<file path="src/rtl/serial_adder.sv">
// -----------------------------------------------------------------------------
// serial_adder
//   Bit-serial adder/subtractor. A single registered full-adder cell processes
//   one operand bit per clock, LSB first. An operation is started from IDLE or
//   DONE, runs for WIDTH cycles in SHIFT and presents its result for one cycle
//   in DONE, where a new start can be taken back-to-back.
//
// Ports
//   clk    in   1      single clock, rising edge
//   rst    in   1      synchronous active-high reset
//   start  in   1      begin an operation (honoured in IDLE or DONE only)
//   sub    in   1      0 = a + b + cin, 1 = a - b
//   a      in   WIDTH  first operand
//   b      in   WIDTH  second operand
//   cin    in   1      carry-in, add mode only
//   busy   out  1      high while bits are being processed (SHIFT)
//   done   out  1      one-cycle pulse marking a new result
//   sum    out  WIDTH  result register, held between operations
//   cout   out  1      carry-out of the MSB (subtract: 1 = no borrow)
// -----------------------------------------------------------------------------
module serial_adder #(
    parameter int WIDTH = 8
) (
    input  logic             clk,
    input  logic             rst,
    input  logic             start,
    input  logic             sub,
    input  logic [WIDTH-1:0] a,
    input  logic [WIDTH-1:0] b,
    input  logic             cin,
    output logic             busy,
    output logic             done,
    output logic [WIDTH-1:0] sum,
    output logic             cout
);

    // Counter holds 0..WIDTH without wrapping.
    localparam int CW = $clog2(WIDTH + 1);

    typedef enum logic [1:0] {
        IDLE  = 2'd0,
        SHIFT = 2'd1,
        DONE  = 2'd2
    } state_t;

    state_t           state_r;
    logic [WIDTH-1:0] a_r;
    logic [WIDTH-1:0] b_r;
    logic [WIDTH-1:0] acc_r;
    logic             carry_r;
    logic [CW-1:0]    cnt_r;
    logic             busy_r;
    logic             done_r;
    logic [WIDTH-1:0] sum_r;
    logic             cout_r;

    logic             bit_sum_s;
    logic             bit_carry_s;
    logic             last_bit_s;
    logic [WIDTH-1:0] acc_next_s;

    function automatic logic fa_sum(input logic x, input logic y, input logic c);
        return x ^ y ^ c;
    endfunction

    function automatic logic fa_carry(input logic x, input logic y, input logic c);
        return (x & y) | (x & c) | (y & c);
    endfunction

    // Full-adder cell on the current LSBs; the new sum bit enters the
    // accumulator at the MSB so that after WIDTH shifts bit 0 sits at bit 0.
    always_comb begin
        bit_sum_s   = 1'b0;
        bit_carry_s = 1'b0;
        last_bit_s  = 1'b0;
        acc_next_s  = '0;
        bit_sum_s   = fa_sum(a_r[0], b_r[0], carry_r);
        bit_carry_s = fa_carry(a_r[0], b_r[0], carry_r);
        if (cnt_r == CW'(WIDTH - 1)) begin
            last_bit_s = 1'b1;
        end else begin
            last_bit_s = 1'b0;
        end
        acc_next_s  = WIDTH'({bit_sum_s, acc_r} >> 1'b1);
    end

    // Control FSM and datapath registers; all outputs are registered here.
    always_ff @(posedge clk) begin
        if (rst) begin
            state_r <= IDLE;
            a_r     <= '0;
            b_r     <= '0;
            acc_r   <= '0;
            carry_r <= 1'b0;
            cnt_r   <= '0;
            busy_r  <= 1'b0;
            done_r  <= 1'b0;
            sum_r   <= '0;
            cout_r  <= 1'b0;
        end else begin
            case (state_r)
                IDLE, DONE: begin
                    done_r <= 1'b0;
                    if (start) begin
                        // Subtract is a + ~b + 1: invert b and seed carry with 1.
                        a_r     <= a;
                        b_r     <= sub ? ~b : b;
                        carry_r <= sub ? 1'b1 : cin;
                        acc_r   <= '0;
                        cnt_r   <= '0;
                        busy_r  <= 1'b1;
                        state_r <= SHIFT;
                    end else begin
                        busy_r  <= 1'b0;
                        state_r <= IDLE;
                    end
                end
                SHIFT: begin
                    a_r     <= a_r >> 1'b1;
                    b_r     <= b_r >> 1'b1;
                    carry_r <= bit_carry_s;
                    acc_r   <= acc_next_s;
                    cnt_r   <= cnt_r + 1'b1;
                    if (last_bit_s) begin
                        sum_r   <= acc_next_s;
                        cout_r  <= bit_carry_s;
                        busy_r  <= 1'b0;
                        done_r  <= 1'b1;
                        state_r <= DONE;
                    end else begin
                        busy_r  <= 1'b1;
                        done_r  <= 1'b0;
                        state_r <= SHIFT;
                    end
                end
                default: begin
                    busy_r  <= 1'b0;
                    done_r  <= 1'b0;
                    state_r <= IDLE;
                end
            endcase
        end
    end

    assign busy = busy_r;
    assign done = done_r;
    assign sum  = sum_r;
    assign cout = cout_r;

endmodule

</file>
<file path="config.mk">
export PLATFORM = asap7
export DESIGN_NAME = serial_adder
export DESIGN_NICKNAME = d
export VERILOG_FILES = /design/src/rtl/serial_adder.sv
export SDC_FILE = /design/constraint.sdc
export NUM_CORES = 1
export LEC_CHECK = 0
export ABC_AREA = 1
export ABC_CLOCK_PERIOD_IN_PS = 220
export BUFFER_PORTS_ARGS = -buffer_cell BUFx2_ASAP7_75t_R
export CORE_MARGIN = 1
export CORE_UTILIZATION = 55
export CORNER = TC
export CTS_CLUSTER_SIZE = 25
export DETAILED_ROUTE_END_ITERATION = 10
export GPL_TIMING_DRIVEN = 1
export HOLD_SLACK_MARGIN = 2.0
export MAX_ROUTING_LAYER = M5
export PLACE_DENSITY = 0.75
export RECOVER_POWER = 25
export SLEW_MARGIN = 20
export SYNTH_ARGS = -nofsm -noshare
export SYNTH_HDL_FRONTEND = slang
export SYNTH_SLANG_ARGS = --single-unit
export TNS_END_PERCENT = 50
</file>
<file path="constraint.sdc">
# times in ps, capacitances in fF
create_clock -name clk -period 220 [get_ports clk]
set_input_delay 0 -clock clk [delete_from_list [all_inputs] [get_ports clk]]
set_output_delay 0 -clock clk [all_outputs]
set_load 0.5 [all_outputs]
</file>
* Word level (Yosys, flattened, before mapping)
Index checks and enable logic that the tools add are counted.
Widths: inputs -> output; s select.
** Word-level totals
- Bits in registers :: 42
- Input port bits :: 21
- Output and inout port bits :: 11
- Logic and storage cells :: 50
** Cells by class
- $add $sub $neg :: 1
- Equality and inequality tests :: 4
- Muxes and demuxes :: 20
- Bitwise operators :: 9
- Reductions and logical operators :: 6
** Operators with widths (count)
- $pmux 8 s2 :: 3
- $mux 8 :: 4
- $not 8->8 :: 1
- $pmux 4 s2 :: 1
- $mux 1 :: 7
- $add 4x1->4 const B :: 1
- $eq 4x3->1 const B :: 1
- $mux 4 :: 1
- $pmux 1 s2 :: 2
- $pmux 2 s2 :: 1
- $reduce_and 2->1 :: 2
- $reduce_or 2->1 :: 2
- $and 1x1->1 :: 3
- $eq 2x1->1 const B :: 1
- $eq 2x2->1 const B :: 1
- $logic_not 2->1 :: 1
- $mux 2 :: 1
- $ne 2x2->1 const B :: 1
- $or 1x1->1 :: 2
- $reduce_bool 2->1 :: 1
- $xor 1x1->1 :: 2
- $not 1->1 :: 1

* Logic depth before layout (Yosys ltp)
Gate-level depths: netlist of the first run.
- Depth after elaboration :: 4
- Depth in mapped cells :: 6
- Depth with buffers taken out :: 5

* Worst setup path before layout of the first run
Ideal clock, no wire load.
- Path type :: reg-to-reg
- Start point :: reg state_r[0]
- End point :: reg acc_r[4]
- Arrival :: 195.2 ps
- Data required time :: 200.7 ps
- Setup slack :: 5.6 ps
- Stages on the path, launching flop included :: 5
- Path buffers :: 1
- Period minus slack after synthesis :: 214.4 ps
- Path through :: DFFHQNx1 NAND2x1 BUFx2 AND3x1 OA21x2
** Between the ends
- Longest elaborated chain between the ends :: 4
- Elaborated cells between the ends (all ways) :: 8
** RTL lines
- start, declared :: RTL line 46 : state_t state_r;
- start signal, assigned :: RTL line 90 : state_r <= IDLE;
- start signal, assigned :: RTL line 112 : state_r <= SHIFT;
- start signal, assigned :: RTL line 115 : state_r <= IDLE;
- $eq 2x2->1 / $logic_not 2->1 (equally long branches) :: RTL line 101 : case (state_r)
- $reduce_or 2->1 :: RTL line 101
- $ne 2x2->1 (no line) / $reduce_bool 2->1 (equally long branches)
- $reduce_and 2->1 (no line)
- end signal, assigned :: RTL line 122 : acc_r <= acc_next_s;
- end, declared :: RTL line 49 : logic [WIDTH-1:0] acc_r;
Several ways; a longest one is shown, not always the timed one.
A chain may end at the register's enable or synchronous reset.

* Final worst setup path of the first run
- Start point :: reg state_r[0]
- End point :: reg b_r[7]
** Between the ends
- Longest elaborated chain between the ends :: 4
- Elaborated cells between the ends (all ways) :: 8
** RTL lines
- $eq 2x2->1 / $logic_not 2->1 (equally long branches) :: RTL line 101
- $reduce_or 2->1 :: RTL line 101
- $ne 2x2->1 (no line) / $reduce_bool 2->1 (equally long branches)
- $reduce_and 2->1 (no line)
- end signal, assigned :: RTL line 107 : b_r <= sub ? ~b : b;
- end signal, assigned :: RTL line 120 : b_r <= b_r >> 1'b1;
- end, declared :: RTL line 48 : logic [WIDTH-1:0] b_r;
Several ways; a longest one is shown, not always the timed one.

==> results by group, run 1 <==
Clock tree
  • Skew-Pair Late Insertion Delay: approximately 53 ps
  • CTS Buf Count: 5
  • Root Driver: BUFx2
  • CTS sink count: 40
  • CTS H-tree depth: 2
  • Setup bufs post-CTS: 0
  • Worst-path clk slew: 35 ps
  • CTS tree: done
  • Clock buffer depth: 2

Layout
  • Fin nets: roughly 340
  • Layout fillers: around 260
  • Diode count: 0
  • P&R area growth vs syn: 27.0%
  • Share of layout cells above drive strength 1: between 30% and 40%

Logic synthesis
  • Dominant cell type by area after synthesis: DFFHQNx1
  • Top-count cell post-synth: INVx1
  • Ys flop type: DFFHQNx1
  • Post-synthesis async set-or-reset flop share: 0%
  • Syn Area/Cell: ~0.13 sq um
  • Synth top area cells: DFFHQNx1 39%, AOI21x1 15%, NAND2x1 7.0%
  • Yosys cell types: 25
  • Mapped Cells: 234
  • Flops & latches, synth: 40
  • Top cell type's share of synthesized area: between 30 and 40%
  • Syn nets: 256
  • Ys Warns: 1
  • Commonest cells post-synth: 41 x INVx1, 40 x DFFHQNx1, 38 x AOI21x1
  • Synthesized area: about 30 sq um
  • Register area share after synthesis: 39.2%

Worst hold path
  • Hold EP: b_r[6]
  • WHS Path Cells: 5
  • HP Start: b[6]
  • Worst min-delay path class: in2reg

Setup path
  • WS Path Type: reg2reg
  • Required @ worst endpoint: between 200 and 300 ps
  • Arrival time at the worst endpoint: about 250 ps
  • Worst Reg2Reg Path Length in Cells: 4
  • Max FO, Critical Path: 8
  • Setup crit end kind: flop
  • Crit Reg-Reg Endpoint: b_r[7]
  • Crit Reg-Reg Startpoint: state_r[0]
  • R2R setup slack: a little under 7 ps
  • Crit path launch type: flop

Floorplanning
  • Row count: 26
  • Full die area: between 80 and 90 sq um
  • I/O Pins: 32
  • Die height: around 9.4 um
  • Die Wd: roughly 9.4 um
  • Core region area: between 50 and 60 sq um
  • Initial core utilization: a little under 60%

STA
  • Setup TNS: 0 ps
  • Final Hold Fails: 0
  • Skew final: between 4 and 5 ps
  • Final Setup Violations: 0
  • Slew Limit Fails: 0
  • Normalized max-slew margin: approximately three fifths
  • Fin crit share: between 90 and 100%
  • RSZ-0062 raised after global routing: false
  • Post-layout minimum cycle time: about 210 ps
  • Final setup margin: 6.89 ps
  • Worst slew pin tran: 127 ps
  • FMAX: between 4000 and 5000 MHz

Drt
  • Initial DRC Count: 8
  • Vias: around 2,000
  • M4 Routed Length: approximately 30 um
  • ANT nets after route: 0
  • First drt pass iteration count: 2
  • M3 WL: roughly 220 um
  • WL/cell: approximately 1.2 um
  • Detailed Route WL: ~450 um
  • Vias per std cell: ~5.5
  • Drt drc: 0
  • M2 wire length: between 150 and 200 um

Global route
  • Vias in the first global route: ~2,100
  • First-pass GRT wire length: around 830 um
  • Largest net degree at the start of global routing: 29
  • Total Routing Usage GR: 9.38%
  • Gr ovfl total: 0

Placed design
  • Routability cong.: roughly 0.52
  • Dpl hpwl: between 300 and 400 um
  • Place WS: around 10 ps
  • Buffers on Ports: 31

Power and ir drop
  • Max VDD drop: 3.01 mV
  • Leakage power: about 32 nW
  • P per Cell Area: 11,400 nW/um^2

Status
  • Status: finished, final reports clean

Flow run
  • Max-cap violation count: 0
cells by family (layout without fill, tap and decap cells):
family	after synthesis	in the layout	synth area share, %
AOI/OAI and AO/OA	73	73	29.0
and+or+nand+nor	63	63	19.8
buffers and inverters	54	140	9.79
DFF	40	40	39.2
xor gates and xnor gates	3	3	1.62
adders and majority gates	1	1	0.685
critical path, cell delays in order (launching register included):
cell      delay [ps]
DFFHQNx1          83
NOR2x2            35
BUFx3             37
OR3x1             33
AOI21x1           12
final cells by class:
class | count | area, sq um | share of cell area (%)
clock buffers | 8 | 0.627 | 1.66
inverters | 42 | 1.87 | 4.93
multi-input cells | 140 | 15.2 | 40.2
flip-flops and latches | 40 | 11.7 | 30.8
well taps | 52 | 1.52 | 4.01
repair buffers | 90 | 6.94 | 18.4
through the flow:
stage                     hold slack (ps)  power [W]  utilization [%]  instances  area, sq um
final                                3.55   0.000432             73.9        372         37.8
after floorplan                      6.86   0.000304                -        234         29.8
after global routing                 2.43   0.000442             73.9        372         37.8
after global placement               26.3   0.000319             66.3        319         33.9
after detailed placement             25.8   0.000320             66.3        319         33.9
after CTS                            2.18   0.000433             73.9        372         37.8
power breakdown:
group | switching (W) | internal, W | leakage, nW | total (W)
sequential | 0.00000505 | 0.000225 | 8.86 | 0.000230
clock | 0.0000670 | 0.0000403 | 0.614 | 0.000107
combinational | 0.0000523 | 0.0000420 | 22.8 | 0.0000944
total | 0.000124 | 0.000307 | 32.3 | 0.000432
sequential cells by signal (all words and copies together), names as in the netlist:
name and cells:
a_r 8, acc_r 7, b_r 8, cout 1
cnt_r 4, carry_r 1, state_r 2, done 1
sum 8
metal layers:
| layer | part of all wire [%] | global-route usage (%) |
|---|---|---|
| M4 | 6.7 | 2.63 |
| M3 | 48 | 14.2 |
| M7 | 0 | - |
| M5 | 3.3 | 2.55 |
| M6 | 0 | - |
| M2 | 41 | 15.7 |
how the worst max path moves through the flow:
stage                     slack, ps       end  cells after the start       start
after CTS                         8    b_r[7]                      4  state_r[0]
after global placement           13  acc_r[7]                      5  state_r[0]
after floorplan                   6  acc_r[4]                      4  state_r[0]
final                             7    b_r[7]                      4  state_r[0]
after global routing              3    b_r[0]                      5  state_r[0]
after detailed placement         10  acc_r[7]                      5  state_r[0]
layout by cell type (no fill, tap or decap), types with 3 or more instances in the layout:
cell	Yosys	final
BUFx2	6	83
INVx1	41	41
DFFHQNx1	40	40
AOI21x1	38	38
NAND2x1	24	24
NOR2x1	21	21
OAI21x1	15	15
BUFx3	4	11
OA21x2	10	10
AOI22x1	8	8
AND3x1	8	8
XOR2x2	3	3
BUFx6f	1	3
repair_timing:
item                                   4_1_cts  5_1_grt
hold buffers                                45        0
endpoints found under the hold margin       28        0
gates resized for setup                      0        0
Power figures use the tool's default switching activity.
==> run 2: changes to the inputs <==
--- a/config.mk
+++ b/config.mk
@@ -5,13 +5,13 @@
 export SDC_FILE = /design/constraint.sdc
 export NUM_CORES = 1
 export LEC_CHECK = 0
-export ABC_AREA = 1
-export ABC_CLOCK_PERIOD_IN_PS = 220
+export ABC_AREA = 0
+export ABC_CLOCK_PERIOD_IN_PS = 210
 export BUFFER_PORTS_ARGS = -buffer_cell BUFx2_ASAP7_75t_R
 export CORE_MARGIN = 1
 export CORE_UTILIZATION = 55
 export CORNER = TC
-export CTS_CLUSTER_SIZE = 25
+export CTS_CLUSTER_SIZE = 16
 export DETAILED_ROUTE_END_ITERATION = 10
 export GPL_TIMING_DRIVEN = 1
 export HOLD_SLACK_MARGIN = 2.0
==> constraint.sdc (replaced) <==
# times in ps, capacitances in fF
create_clock -name clk -period 210 [get_ports clk]
set_input_delay 0 -clock clk [delete_from_list [all_inputs] [get_ports clk]]
set_output_delay 0 -clock clk [all_outputs]
set_load 0.5 [all_outputs]
==> run 2 against run 1 <==
  * Combinational power fell by 8.9%
  * Non-clock buffer count fell by 13
  * Hold slack got worse by 0.23 ps
  * Setup slack got worse by 4.9 ps
  * Die area rose by 0.88%
  * Flip-flop and latch count did not move
  * Area after synthesis rose by 1.1%
  * Largest cell class unchanged
  * Cell count fell by 7.8%
  * Routed wire length rose by 27%
  * Global-route usage rose by 1.1 points
  * Sequential power rose by 5%
==> results by group, run 2 <==
Setup path
  • Crit Reg-Reg Startpoint: state_r[0]
  • CP startpoint: state_r[0]
  • CP cell instances: BUFx3 > BUFx6f > OR4x1 > BUFx6f > AOI211x1
  • CP max stage cell: DFFHQNx1
  • Setup crit end kind: flop
  • Arrival time at the worst endpoint: roughly 250 ps
  • Worst Reg2Reg Path Length in Cells: 5
  • WS Path Type: reg2reg
  • R2R setup slack: 2 ps
  • CP most frequent cell: BUFx6f
  • Max FO, Critical Path: 9
  • Family with the most delay on the worst path: buffers and inverters
  • Required @ worst endpoint: 248 ps
  • Crit path to: cout
  • Crit path launch type: flop
  • Crit Reg-Reg Endpoint: cout
  • Critical path depth: 5
  • CP max stage delay: around 66 ps
  • CP bufs+invs: 3

Layout
  • Design area: 36.8 sq um
  • Share of layout cells above drive strength 1: approximately 44%
  • Diode count: 0
  • Most common cell after layout, fill and taps aside: BUFx2
  • Fin nets: 310
  • Most frequent cells in the layout: 59 x BUFx2, 40 x DFFHQNx1, 30 x INVx1
  • Layout fillers: about 280
  • P&R area growth vs syn: 22.2%

Placed design
  • Post-DP Area: 34.0 sq um
  • Dpl hpwl: approximately 380 um
  • Routability cong.: roughly 0.55
  • Buffers on Ports: 31

Logic synthesis
  • Ys Warns: 1
  • Flops & latches, synth: 40
  • Simple-gate area share of the yosys netlist: between 10% and 20%
  • Post-synthesis async set-or-reset flop share: 0%
  • Register area share after synthesis: about two fifths
  • Ys flop type: DFFHQNx1
  • Syn Area/Cell: around 0.13 sq um
  • Commonest cells post-synth: 40 x DFFHQNx1, 30 x INVx1, 15 x BUFx2
  • Post-synthesis adder-cell area fraction: less than 1%
  • Dominant cell type by area after synthesis: DFFHQNx1
  • Top cell type's share of synthesized area: just under 40%
  • Yosys cell types: 28
  • Top-count cell post-synth: DFFHQNx1
  • Mapped Cells: ~230
  • Synth top area cells: DFFHQNx1 39%, AOI211x1 5.2%, OA211x2 5.0%
  • Syn nets: 248
  • Largest family of logic cells by synthesized area: compound AO/OA/AOI/OAI gates
  • Synthesized area: 30.1 sq um
  • XOR/XNOR share of the synthesized area: under 10%
  • Complex-gate fraction of the synthesized area: between 20% and 30%

Drt
  • Vias per std cell: roughly 6.6
  • Vias: 2,268
  • M2 wire length: around 230 um
  • M4 Routed Length: 40 um
  • ANT nets after route: 0
  • WL/cell: approximately 1.7 um
  • Drt drc: 0
  • M3 WL: about 280 um
  • Initial DRC Count: 29
  • Detailed Route WL: 572 um
  • Highest routed metal layer: M5
  • First drt pass iteration count: 4

STA
  • Skew final: roughly 4.4 ps
  • Final Setup Violations: 0
  • Post-layout minimum cycle time: between 200 and 250 ps
  • Final Hold Fails: 0
  • Hold WS: 3.33 ps
  • Slew Limit Fails: 0
  • Normalized max-slew margin: 68.3%
  • Fin crit share: 99.1%
  • Worst slew pin tran: approximately 100 ps
  • RSZ-0062 raised after global routing: true
  • FMAX: approximately 4800 MHz

Floorplanning
  • Full die area: approximately 88 sq um
  • Initial core utilization: between 50% and 60%
  • Core region area: ~54 sq um
  • I/O Pins: 32
  • Die height: ~9.4 um
  • Die Wd: about 9.4 um
  • Row count: 27

Clock tree
  • Worst-path clk slew: about 37 ps
  • Clock buffer depth: 2
  • CTS Buf Count: 5
  • CTS tree: done
  • Root Driver: BUFx2
  • CTS H-tree depth: 2
  • Skew-Pair Late Insertion Delay: 53 ps
  • CTS sink count: 40

Power and ir drop
  • Max VDD drop: 3.33 mV
  • P per Cell Area: between 10,000 and 15,000 nW/um^2
  • Leakage power: 32.8 nW

Status
  • Status: finished, final reports clean

Global route
  • Vias in the first global route: approximately 2,100
  • Largest net degree at the start of global routing: 33
  • Total Routing Usage GR: roughly a tenth
  • Gr ovfl total: 0
  • First-pass GRT wire length: between 900 and 1000 um

Flow run
  • Max-cap violation count: 0

Worst hold path
  • Worst min-delay path class: in2reg
  • WHS Path Cells: 4
run 2: worst min-delay path by stage:
| stage | endpoint | from |
|---|---|---|
| finish | b_r[3] | b[3] |
| floorplan | a_r[7] | a[7] |
| CTS | b_r[0] | b[0] |
| detailed placement | a_r[7] | a[7] |
| global route | b_r[3] | b[3] |
| global placement | a_r[7] | a[7] |
run 2: logic make-up (layout without fill, tap and decap cells):
logic type	Yosys count	count (layout)
AO/OA/AOI/OAI	74	74
AND/OR/NAND/NOR	51	51
adder cells (fa/ha/maj)	1	1
buffers and inverters	52	115
flip-flops	40	40
XOR/XNOR	8	8
run 2: area by class of cell:
cell class / count / area (sq um) / share of cell area (%)
clock buffers: 7 / 0.598 / 1.62
clock inverters: 1 / 0.0729 / 0.198
inverters: 30 / 1.31 / 3.56
multi-input cells: 134 / 15.4 / 41.7
flip-flops and latches: 40 / 11.7 / 31.7
well taps: 54 / 1.57 / 4.28
repair buffers: 77 / 6.24 / 17.0
run 2: tightest hold or removal path: stages:
cell and delay, ps:
BUFx2 14, XOR2x2 26, AND3x1 15, AO221x1 21
run 2: per-layer routing:
layer  up-vias  track usage [%]
M1         934                -
M2        1200             18.7
M3         111             15.8
M4          23             2.00
M5           0             2.78
M6           0                -
M7           -                -
run 2: stage by stage:
step           power [W]  setup slack, ps  cells  setup TNS [ps]  utilization [%]
3_5_place_dp    0.000325           -0.718    308          -0.718             63.5
4_1_cts         0.000443            0.181    339               0             68.0
5_1_grt         0.000457            -5.18    343           -65.4             68.8
3_3_place_gp    0.000324             1.68    308               0             63.5
6_report        0.000445             1.94    343               0             68.8
2_1_floorplan   0.000310             1.77    226               0                -
run 2: power by group:
part           switching (W)  internal, W  total (W)
registers         0.00000436     0.000236   0.000241
clock network      0.0000749    0.0000436   0.000118
logic              0.0000398    0.0000461  0.0000860
run 2: repair_timing:
item,4_1_cts,5_1_grt
cloned,0,0
endpoints found under the setup margin,9,21
pin swaps,2,6
hold endpoints to repair,25,4
hold buffers,19,4
resized for setup,0,4
setup buffers,4,0
==> run 3: changes to the inputs <==
--- a/config.mk
+++ b/config.mk
@@ -18,7 +18,7 @@
 export MAX_ROUTING_LAYER = M5
 export PLACE_DENSITY = 0.75
 export RECOVER_POWER = 25
-export SLEW_MARGIN = 20
+export SETUP_SLACK_MARGIN = 40.0
 export SYNTH_ARGS = -nofsm -noshare
 export SYNTH_HDL_FRONTEND = slang
 export SYNTH_SLANG_ARGS = --single-unit
==> run 3 against run 2 <==
  * Maximum frequency increased by 2.7%
  * Core utilization increased by 2.6 points
  * Die area unchanged
  * Setup slack improved by 5.6 ps
  * Combinational power increased by 7.0%
  * Sequential share of layout area decreased by 1.2 points
  * Register-to-register slack improved by 6 ps
  * Hold slack got worse by 0.75 ps
  * Largest cell class unchanged
  * First-iteration DRC count increased to 2.5 times the previous value
  * Critical path type unchanged
==> results by group, run 3 (synthesis results as in run 2) <==
Power and ir drop
  • Net switching power: 0.000121 W
  • Part of the power in combinational logic: a little under a fifth
  • Switching share of power: 25.2%
  • Power Total: 0.000480 W
  • P per Cell Area: approximately 13,000 nW/um^2
  • Sequential Power Share: roughly 50%
  • Leakage power: about 35 nW
  • P_int: approximately 0.00036 W
  • Max VDD drop: between 3 and 4 mV
  • Clock power share: 30.7%

Floorplanning
  • Die Wd: ~9.4 um
  • I/O Pins: 32
  • Full die area: around 88 sq um
  • Initial core utilization: between 50% and 60%
  • Core region area: around 54 sq um
  • Die height: 9.40 um
  • Row count: 27

Setup path
  • R2R setup slack: about 7.5 ps
  • Crit path launch type: flop
  • Max FO, Critical Path: 5
  • Required @ worst endpoint: approximately 260 ps
  • Setup crit end kind: flop
  • WS Path Type: reg2reg
  • Arrival time at the worst endpoint: roughly 250 ps

Global route
  • Largest net degree at the start of global routing: 33
  • First-pass GRT wire length: roughly 950 um
  • Gr ovfl total: 0
  • Total Routing Usage GR: roughly a tenth
  • Vias in the first global route: about 2,200

Placed design
  • Buffers on Ports: 31
  • Routability cong.: approximately 0.52
  • Post-DP Area: ~34 sq um
  • Place WS: about 6 ps
  • Dpl hpwl: between 300 and 400 um

Layout
  • Layout fillers: about 280
  • Most frequent cells in the layout: 54 x BUFx2, 40 x DFFHQNx1, 28 x INVx1
  • Final core utilization: a little under three quarters
  • Fin nets: between 300 and 400
  • Design area: 38.2 sq um
  • P&R area growth vs syn: 26.9%
  • Diode count: 0
  • Share of layout cells above drive strength 1: 46.3%
  • Most common cell after layout, fill and taps aside: BUFx2

STA
  • Final Hold Fails: 0
  • Final setup margin: 7.49 ps
  • Slew Limit Fails: 0
  • Skew final: ~4.2 ps
  • Worst slew pin tran: between 90 and 100 ps
  • Final Setup Violations: 0
  • RSZ-0062 raised after global routing: true
  • Normalized max-slew margin: 69.2%
  • Setup TNS: 0 ps
  • FMAX: just under 5000 MHz
  • Fin crit share: roughly 96%
  • Post-layout minimum cycle time: between 200 and 250 ps

Worst hold path
  • Worst min-delay path class: in2reg

Drt
  • M2 wire length: 224 um
  • Vias per std cell: about 6.9
  • Vias: between 2,000 and 2,500
  • Initial DRC Count: 73
  • ANT nets after route: 0
  • M4 Routed Length: roughly 48 um
  • Drt drc: 0
  • WL/cell: ~1.7 um
  • M3 WL: ~280 um
  • Detailed Route WL: 564 um
  • First drt pass iteration count: 4

Clock tree
  • Skew-Pair Late Insertion Delay: 53 ps
  • CTS tree: done
  • CTS Buf Count: 5
  • CTS sink count: 40
  • Worst-path clk slew: 37 ps
  • Root Driver: BUFx2
  • CTS H-tree depth: 2
  • Clock buffer depth: 2

Status
  • Status: finished, final reports clean

Flow run
  • Max-cap violation count: 0
[run 3: cell count changes in the layout (fill, tap and decap cells not counted), sizes merged]
cell  delta
BUF      -1
INV      -1
[run 3: final timing paths]
kind / from / end / depth (start not counted)
max: state_r[0] / sum[4] / 6
min: b[5] / b_r[5] / 4
max reg2reg: state_r[0] / sum[4] / 6
min reg2reg: sum[4] / sum[4] / 1
[run 3: layer usage]
metal | up-vias | track usage, % | part of all wire, %
M7 | - | - | 0
M6 | 0 | - | 0
M5 | 0 | 2.43 | 2.7
M4 | 25 | 2.05 | 8.5
M3 | 135 | 16.6 | 49
M2 | 1256 | 18.4 | 40
M1 | 930 | - | -
[run 3: final cells by class]
| class | instances | area, sq um | share of cell area [%] |
|---|---|---|---|
| Clock buffer | 8 | 0.889 | 2.33 |
| Multi-Input combinational cell | 134 | 16.2 | 42.5 |
| Inverter | 30 | 1.37 | 3.59 |
| Timing Repair Buffer | 75 | 6.49 | 17.0 |
| Sequential cell | 40 | 11.7 | 30.5 |
| Tap cell | 54 | 1.57 | 4.12 |
[run 3: power groups by stage]
stage	Combinational [W]	Clock (W)	Sequential [W]
after floorplan	0.0000599	0	0.000252
after global placement	0.0000722	0	0.000251
after detailed placement	0.0000725	0	0.000251
after CTS	0.0000901	0.000148	0.000241
after global routing	0.0000957	0.000152	0.000241
final	0.0000920	0.000147	0.000241
[run 3: stage by stage]
stage          std cells  hold slack, ps
3_3_place_gp         305            42.4
4_1_cts              341            2.56
6_report             341            2.57
5_1_grt              341            2.08
2_1_floorplan        226            24.8
3_5_place_dp         305            42.6
[run 3: critical path, cell delays in order, from the launching register on]
cell and delay [ps]:
DFFHQNx1 69, BUFx3 29, INVx4 11, BUFx6f 19, BUFx6f 18, AND5x1 39
AOI211x1 12
[run 3: what timing repair did]
action                                  4_1_cts  5_1_grt
endpoints found under the hold margin        28        0
setup buffers                                 7        0
endpoints found under the setup margin       41       41
gates cloned                                  2        0
gates resized for setup                      17        7
pin swaps                                     5        2
hold buffers                                 19        0
